==> config.mk <==
export PLATFORM = ihp-sg13g2
export DESIGN_NAME = elevator_fsm_flat
export DESIGN_NICKNAME = d
export VERILOG_FILES = /design/src/rtl/elevator_pkg.sv /design/src/rtl/elevator_if.sv /design/src/rtl/elevator_req_latch.sv /design/src/rtl/elevator_fsm.sv /design/src/flat_wrapper.sv
export SDC_FILE = /design/constraint.sdc
export NUM_CORES = 1
export LEC_CHECK = 0
export BUFFER_PORTS_ARGS = -buffer_cell sg13g2_buf_2
export CORE_AREA = 20 20 83 86
export DETAILED_ROUTE_END_ITERATION = 12
export DIE_AREA = 0 0 103 106
export REMOVE_ABC_BUFFERS = 1
export SLEW_MARGIN = 20
export SYNTH_ARGS = -nofsm -noshare
export SYNTH_HDL_FRONTEND = slang
export SYNTH_SLANG_ARGS = --single-unit
==> constraint.sdc <==
create_clock -name clk -period 1.1 [get_ports clk]
set_input_delay 0.165 -clock clk [delete_from_list [all_inputs] [get_ports clk]]
set_output_delay 0.165 -clock clk [all_outputs]
set_load 0.005 [all_outputs]
==> src/rtl/elevator_pkg.sv <==
// Shared definitions for the 4-floor elevator controller and floor_counter.
// State codes, floor geometry and floor mask helpers.
package elevator_pkg;

    localparam int NUM_FLOORS = 4;
    localparam int FLOOR_W    = 2;

    typedef enum logic [1:0] {
        IDLE      = 2'b00,
        MOVE_UP   = 2'b01,
        MOVE_DOWN = 2'b10,
        DOOR_OPEN = 2'b11
    } elev_state_e;

    function automatic logic [NUM_FLOORS-1:0] floor_onehot(input logic [FLOOR_W-1:0] floor);
        logic [NUM_FLOORS-1:0] m;
        for (int i = 0; i < NUM_FLOORS; i++) begin
            m[i] = (i == int'(floor));
        end
        return m;
    endfunction

    // Floors strictly above/below the given one; empty at the top/bottom, never wraps.
    function automatic logic [NUM_FLOORS-1:0] above_mask(input logic [FLOOR_W-1:0] floor);
        logic [NUM_FLOORS-1:0] m;
        for (int i = 0; i < NUM_FLOORS; i++) begin
            m[i] = (i > int'(floor));
        end
        return m;
    endfunction

    function automatic logic [NUM_FLOORS-1:0] below_mask(input logic [FLOOR_W-1:0] floor);
        logic [NUM_FLOORS-1:0] m;
        for (int i = 0; i < NUM_FLOORS; i++) begin
            m[i] = (i < int'(floor));
        end
        return m;
    endfunction

endpackage

==> src/rtl/elevator_if.sv <==
// Request/position/status bundle between the elevator controller and its environment.
// The estop signal exists only when ELEV_ESTOP_EN is defined.
interface elevator_if;
    import elevator_pkg::*;

    logic [NUM_FLOORS-1:0] req_btn;
    logic [FLOOR_W-1:0]    curr_floor;
    logic [1:0]            current_state;
    logic [NUM_FLOORS-1:0] pending_req;
    logic                  door_open;

`ifdef ELEV_ESTOP_EN
    logic                  estop;

    modport master (
        output req_btn, curr_floor, estop,
        input  current_state, pending_req, door_open
    );
    modport slave (
        input  req_btn, curr_floor, estop,
        output current_state, pending_req, door_open
    );
`else
    modport master (
        output req_btn, curr_floor,
        input  current_state, pending_req, door_open
    );
    modport slave (
        input  req_btn, curr_floor,
        output current_state, pending_req, door_open
    );
`endif

endinterface

==> src/rtl/elevator_req_latch.sv <==
// Outstanding-request register with floor clear, plus above/below/here decode
// relative to the car's current floor.
module elevator_req_latch
    import elevator_pkg::*;
(
    input  logic                  clk,
    input  logic                  reset_n,
    input  logic [NUM_FLOORS-1:0] req_btn,
    input  logic [FLOOR_W-1:0]    curr_floor,
    input  logic                  clr_here,
    input  logic                  in_door,
    output logic [NUM_FLOORS-1:0] pending,
    output logic                  above,
    output logic                  below,
    output logic                  here
);

    logic [NUM_FLOORS-1:0] pending_r;
    logic [NUM_FLOORS-1:0] here_mask_s;
    logic [NUM_FLOORS-1:0] set_s;
    logic [NUM_FLOORS-1:0] clr_s;
    logic [NUM_FLOORS-1:0] next_s;

    // Next pending set: a press at the open-door floor only extends the dwell, and clear beats set.
    always_comb begin
        here_mask_s = floor_onehot(curr_floor);
        if (in_door) begin
            set_s = req_btn & ~here_mask_s;
        end else begin
            set_s = req_btn;
        end
        if (clr_here) begin
            clr_s = here_mask_s;
        end else begin
            clr_s = {NUM_FLOORS{1'b0}};
        end
        next_s = (pending_r | set_s) & ~clr_s;
    end

    // Pending request register.
    always_ff @(posedge clk or negedge reset_n) begin
        if (!reset_n) begin
            pending_r <= {NUM_FLOORS{1'b0}};
        end else begin
            pending_r <= next_s;
        end
    end

    assign pending = pending_r;
    assign above   = |(pending_r & above_mask(curr_floor));
    assign below   = |(pending_r & below_mask(curr_floor));
    assign here    = pending_r[curr_floor];

endmodule

==> src/rtl/elevator_fsm.sv <==
// Elevator motion controller: SCAN direction choice, motion commands and door dwell timer.
// Optional ELEV_ESTOP_EN adds the estop input (halts motion, freezes the door timer).
module elevator_fsm
    import elevator_pkg::*;
#(
    parameter int DOOR_TIME = 20,
    parameter int DOOR_W    = 5
) (
    input  logic       clk,
    input  logic       reset_n,
    elevator_if.slave  bus
);

    localparam logic [DOOR_W-1:0]  DOOR_LAST    = DOOR_W'(DOOR_TIME - 1);
    localparam logic [FLOOR_W-1:0] TOP_FLOOR    = FLOOR_W'(NUM_FLOORS - 1);
    localparam logic [FLOOR_W-1:0] BOTTOM_FLOOR = {FLOOR_W{1'b0}};

    elev_state_e           state_r;
    logic [DOOR_W-1:0]     timer_r;
    logic                  dir_up_r;
    logic                  door_open_r;

    logic [NUM_FLOORS-1:0] pending_s;
    logic                  above_s;
    logic                  below_s;
    logic                  here_s;
    logic                  estop_s;
    logic                  in_door_s;
    logic                  enter_door_s;
    logic                  here_req_s;

`ifdef ELEV_ESTOP_EN
    assign estop_s = bus.estop;
`else
    assign estop_s = 1'b0;
`endif

    // Every non-door state opens the door first when the current floor is requested.
    always_comb begin
        in_door_s  = (state_r == DOOR_OPEN);
        here_req_s = bus.req_btn[bus.curr_floor];
        if (!in_door_s && here_s && !estop_s) begin
            enter_door_s = 1'b1;
        end else begin
            enter_door_s = 1'b0;
        end
    end

    elevator_req_latch u_req_latch (
        .clk        (clk),
        .reset_n    (reset_n),
        .req_btn    (bus.req_btn),
        .curr_floor (bus.curr_floor),
        .clr_here   (enter_door_s),
        .in_door    (in_door_s),
        .pending    (pending_s),
        .above      (above_s),
        .below      (below_s),
        .here       (here_s)
    );

    // Controller state, travel direction, door timer and registered door flag.
    always_ff @(posedge clk or negedge reset_n) begin
        if (!reset_n) begin
            state_r     <= IDLE;
            timer_r     <= {DOOR_W{1'b0}};
            dir_up_r    <= 1'b1;
            door_open_r <= 1'b0;
        end else begin
            case (state_r)
                IDLE: begin
                    if (estop_s) begin
                        state_r <= IDLE;
                    end else if (here_s) begin
                        state_r     <= DOOR_OPEN;
                        timer_r     <= {DOOR_W{1'b0}};
                        door_open_r <= 1'b1;
                    end else if (above_s && (dir_up_r || !below_s)) begin
                        state_r  <= MOVE_UP;
                        dir_up_r <= 1'b1;
                    end else if (below_s) begin
                        state_r  <= MOVE_DOWN;
                        dir_up_r <= 1'b0;
                    end else begin
                        state_r <= IDLE;
                    end
                end
                MOVE_UP: begin
                    if (estop_s) begin
                        state_r <= IDLE;
                    end else if (here_s) begin
                        state_r     <= DOOR_OPEN;
                        timer_r     <= {DOOR_W{1'b0}};
                        door_open_r <= 1'b1;
                    end else if (bus.curr_floor == TOP_FLOOR) begin
                        state_r <= IDLE;
                    end else if (above_s) begin
                        state_r <= MOVE_UP;
                    end else begin
                        state_r <= IDLE;
                    end
                end
                MOVE_DOWN: begin
                    if (estop_s) begin
                        state_r <= IDLE;
                    end else if (here_s) begin
                        state_r     <= DOOR_OPEN;
                        timer_r     <= {DOOR_W{1'b0}};
                        door_open_r <= 1'b1;
                    end else if (bus.curr_floor == BOTTOM_FLOOR) begin
                        state_r <= IDLE;
                    end else if (below_s) begin
                        state_r <= MOVE_DOWN;
                    end else begin
                        state_r <= IDLE;
                    end
                end
                DOOR_OPEN: begin
                    // A press at this floor restarts the dwell; estop holds the door as is.
                    if (estop_s) begin
                        timer_r <= timer_r;
                    end else if (here_req_s) begin
                        timer_r <= {DOOR_W{1'b0}};
                    end else if (timer_r == DOOR_LAST) begin
                        state_r     <= IDLE;
                        door_open_r <= 1'b0;
                    end else begin
                        timer_r <= timer_r + {{(DOOR_W-1){1'b0}}, 1'b1};
                    end
                end
                default: begin
                    state_r     <= IDLE;
                    door_open_r <= 1'b0;
                end
            endcase
        end
    end

    assign bus.current_state = state_r;
    assign bus.pending_req   = pending_s;
    assign bus.door_open     = door_open_r;

endmodule
==> src/flat_wrapper.sv <==
// flat-port wrapper written by rule: the top's interface ports become plain ports
module elevator_fsm_flat import elevator_pkg::*;
#(
    parameter int DOOR_TIME = 20,
    parameter int DOOR_W    = 5
)
  (clk, reset_n, bus_req_btn, bus_curr_floor, bus_current_state, bus_pending_req, bus_door_open);
  elevator_if bus_i ();
  input  logic clk;
  input  logic reset_n;
  input wire logic [$bits(bus_i.req_btn)-1:0] bus_req_btn;
  input wire logic [$bits(bus_i.curr_floor)-1:0] bus_curr_floor;
  output wire logic [$bits(bus_i.current_state)-1:0] bus_current_state;
  output wire logic [$bits(bus_i.pending_req)-1:0] bus_pending_req;
  output wire logic [$bits(bus_i.door_open)-1:0] bus_door_open;
  assign bus_i.req_btn = bus_req_btn;
  assign bus_i.curr_floor = bus_curr_floor;
  assign bus_current_state = bus_i.current_state;
  assign bus_pending_req = bus_i.pending_req;
  assign bus_door_open = bus_i.door_open;
  elevator_fsm #(.DOOR_TIME(DOOR_TIME), .DOOR_W(DOOR_W)) u_core (.clk(clk), .reset_n(reset_n), .bus(bus_i));
endmodule
==> reports/qor.txt <==
======================================================================================================
Outcome                                                                                   finished, final reports clean
Synthesized-area fraction occupied by ao, oa, aoi and oai cells                                  19.5%
Final wirelength                                                                               2.45 mm
Critical register-to-register path startpoint                                             u_core.u_req_latch.pending[2]
Clock period minus worst slack                                                                0.983 ns
Xor-xnor portion of the synthesized cell area                                                    3.18%
Relative max-transition margin                                                                   91.8%
Distinct cell type count of the synthesized netlist                                                 22
Global router's overall resource usage                                                           3.37%
Fraction of the yosys area taken by sequential cells                                             46.6%
Wire length of the first global-routing pass                                                   4.00 mm
Area of the core                                                                              3770 um2
Mean number of vias per cell                                                                      5.98
Type of element launching the critical path                                                  flip-flop
Count of yosys warnings during synthesis                                                             1
Root buf cell                                                                             sg13g2_buf_2
Number of sinks driven by the clock tree                                                            13
Synthesized instance count                                                                          86
I/O Buffers                                                                                         14
Routed Metal4 length                                                                             19 um
Final non-filler cell area                                                                    1550 um2
Area share of the largest cell type after synthesis                                              46.6%
Post-CTS Hold Fix Bufs                                                                               0
Number of DRC markers in iteration 0                                                                37
Mux contribution to synthesized area                                                             5.57%
Antenna violations before repair                                                                     0
Final Max Tran Viols                                                                                 0
Cell taking the most area after synthesis                                                 sg13g2_dfrbpq_1
Clock transition at the register clock pins on the worst setup and hold paths after CTS        0.08 ns
Post-Route Skew                                                                             0.00739 ns
Simple-gate share of the synthesized area                                                        21.2%
Number of max-cap violations                                                                         0
Flops & latches, synth                                                                              13
Critical path class                                                                       flip-flop to flip-flop
Worst hold slack across all endpoints                                                         0.163 ns
Vias in the first global route                                                                     673
Total Die Area                                                                               10900 um2
Destination of the worst hold path                                                        u_core.u_req_latch.pending[1]
Path depth of the worst reg2reg path                                                                 5
Reg2Reg Setup Slack                                                                            0.12 ns
Number of diodes                                                                                     0
Final clock period utilization by the worst path                                                 89.3%
Clock tree from TritonCTS                                                                        built
Leading cell types by total area after synthesis                                          sg13g2_dfrbpq_1 (47%), sg13g2_o21ai_1 (12%), sg13g2_mux4_1 (5.6%), sg13g2_a21oi_1 (4.0%), sg13g2_nand2b_1 (4.0%)
Layout cell share with drive strength beyond 1                                                   18.3%
Number of endpoints with negative hold slack in the final report                                     0
H-tree levels                                                                                        1
Total vias in the final route                                                                      652
Slew of the pin with the lowest slew margin                                                   0.205 ns
Power per standard cell area                                                                594 nW/um2
Leakage power                                                                                   143 nW
Top routing layer in use                                                                        Metal4
Number of endpoints failing setup at the final stage                                                 0
DP Area                                                                                       1520 um2
DRC Markers                                                                                          0
Die outline width                                                                               103 um
Effective utilization at floorplan                                                               36.3%
Element type at the critical path end                                                        flip-flop
Standard-cell row count                                                                             16
Mean cell area of the mapped netlist                                                          15.9 um2
Dominant combinational cell family by area after synthesis                                simple AND/OR/NAND/NOR gates
Number of antenna-violating nets in the routed design                                                0
HPWL after detailed placement                                                                  1.95 mm
Clock tree buffer depth                                                                              2
Most common cell in the netlist                                                           sg13g2_o21ai_1
Most common flop cell mapped by yosys                                                     sg13g2_dfrbpq_1
TritonCTS Buffers                                                                                    3
Worst endpoint required time                                                                   1.14 ns
WHS Path Cells                                                                                       3
Least setup slack across all paths after layout                                               0.117 ns
Commonest cells post-synth                                                                sg13g2_o21ai_1 (18), sg13g2_dfrbpq_1 (13)
Pins over their fanout limit                                                                         0
Remaining Overflow, GRT                                                                              0
Setup total negative slack                                                                        0 ns
Chip height                                                                                     106 um
Final weighted congestion in routability-driven placement                                        0.530
I/O pin count                                                                                       15
Crit Path Max Fanout                                                                                 7
Maximum achievable frequency                                                                  1.02 GHz
Drt first pass iters                                                                                 4
Tap cells                                                                                            0
Final-stage net count                                                                              118
Worst-case setup slack after placement                                                       0.0275 ns
Resized cells post-CTS                                                                               0
Min-Delay Path Class                                                                      primary input to flip-flop
Setup repair after global routing missed its margin                                              false
Capture instance of the worst register-to-register path                                   u_core.timer_r[3]
Setup fix buffers added after clock tree synthesis                                                   0
Synthesis-to-finish area growth                                                                  13.7%
Average routed wire per standard cell                                                          22.5 um
Maximum number of pins on one net before global-route repair                                         9
Netlist area before placement                                                                 1370 um2
Routed length on Metal2                                                                        1.22 mm
Later-pin clock latency in the skew report                                                     0.17 ns
Hold Startpoint                                                                           bus_req_btn[1]
Final Power                                                                                   0.923 mW
Maximum vdd ir drop                                                                            4.79 mV
Signal arrival time at the worst endpoint                                                      1.02 ns
Routed length on Metal3                                                                        1.21 mm
======================================================================================================
==> cell usage in the layout (no fill, tap or decap) <==
cell	netlist	routed
sg13g2_or2_1	1	1
sg13g2_buf_1	0	8
sg13g2_a21o_1	3	3
sg13g2_inv_1	4	5
sg13g2_dfrbpq_2	0	1
sg13g2_dfrbpq_1	13	12
sg13g2_and3_1	1	1
sg13g2_nand2_1	6	6
sg13g2_and2_1	4	4
sg13g2_nand2b_1	6	6
sg13g2_nor2b_2	1	1
sg13g2_nor3_1	2	2
sg13g2_nand3b_1	1	1
sg13g2_o21ai_1	18	18
sg13g2_mux4_1	2	2
sg13g2_a21oi_1	6	6
sg13g2_xnor2_1	3	3
sg13g2_nor2b_1	1	1
sg13g2_a22oi_1	1	1
sg13g2_buf_2	2	17
sg13g2_nor2_1	6	6
sg13g2_nand3_1	3	3
sg13g2_and2_2	1	1
==> critical path, cell delays in order, from the launching register on <==
cell and delay, ns:
sg13g2_dfrbpq_1 0.25, sg13g2_mux4_1 0.24, sg13g2_or2_1 0.18, sg13g2_o21ai_1 0.06
sg13g2_nand2_1 0.07, sg13g2_o21ai_1 0.05
==> sequential cells by signal, indices dropped and copies added, names as in the netlist <==
register / flops
u_core.timer_r: 5
u_core.u_req_latch.pending: 4
u_core.bus.current_state: 2
u_core.bus.door_open: 1
u_core.dir_up_r: 1
==> layout make-up <==
| class | instances | area, um2 |
|---|---|---|
| clock buffer | 3 | 27.2 |
| sequential | 13 | 639 |
| timing repair buffer | 22 | 185 |
| clock inverter | 1 | 5.44 |
| inverter | 4 | 21.8 |
| multi-input combinational | 66 | 677 |
| fill | 245 | 2220 |
==> metrics by stage <==
step / util [%] / std cells
3_3_place_gp: 40.3 / 105
6_report: 41.2 / 109
4_1_cts: 41.2 / 109
3_5_place_dp: 40.3 / 105
5_1_grt: 41.2 / 109
2_1_floorplan: - / 83
==> kinds of logic after synthesis <==
logic type                Yosys count
and+or+nand+nor                    33
buffers and inverters               7
AOI/OAI and AO/OA                  28
xor gates and xnor gates            3
DFF                                13
muxes                               2
==> report_power, final <==
| part | switching [mW] | internal (mW) |
|---|---|---|
| Combinational | 0.0504 | 0.0534 |
| Clock | 0.0939 | 0.0576 |
| Sequential | 0.0223 | 0.645 |
| Total | 0.167 | 0.757 |
==> metal layers <==
metal | up-vias | track usage, %
Metal1 | 354 | -
Metal2 | 296 | 7.86
Metal3 | 2 | 5.89
Metal4 | 0 | 0
Metal5 | - | 0
==> worst max-delay path by stage <==
stage	to	slack (ns)	startpoint	depth (start not counted)
6_report	u_core.timer_r[3]	0.12	u_core.u_req_latch.pending[2]	5
5_1_grt	u_core.bus.current_state[0]	0.03	u_core.timer_r[0]	5
4_1_cts	u_core.bus.current_state[0]	0.09	u_core.timer_r[0]	5
3_5_place_dp	u_core.bus.current_state[0]	0.03	bus_curr_floor[0]	5
3_3_place_gp	u_core.bus.current_state[0]	0.05	bus_curr_floor[0]	5
2_1_floorplan	u_core.timer_r[2]	0.19	bus_curr_floor[0]	5
No activity file was read; power rests on OpenSTA's default activity.
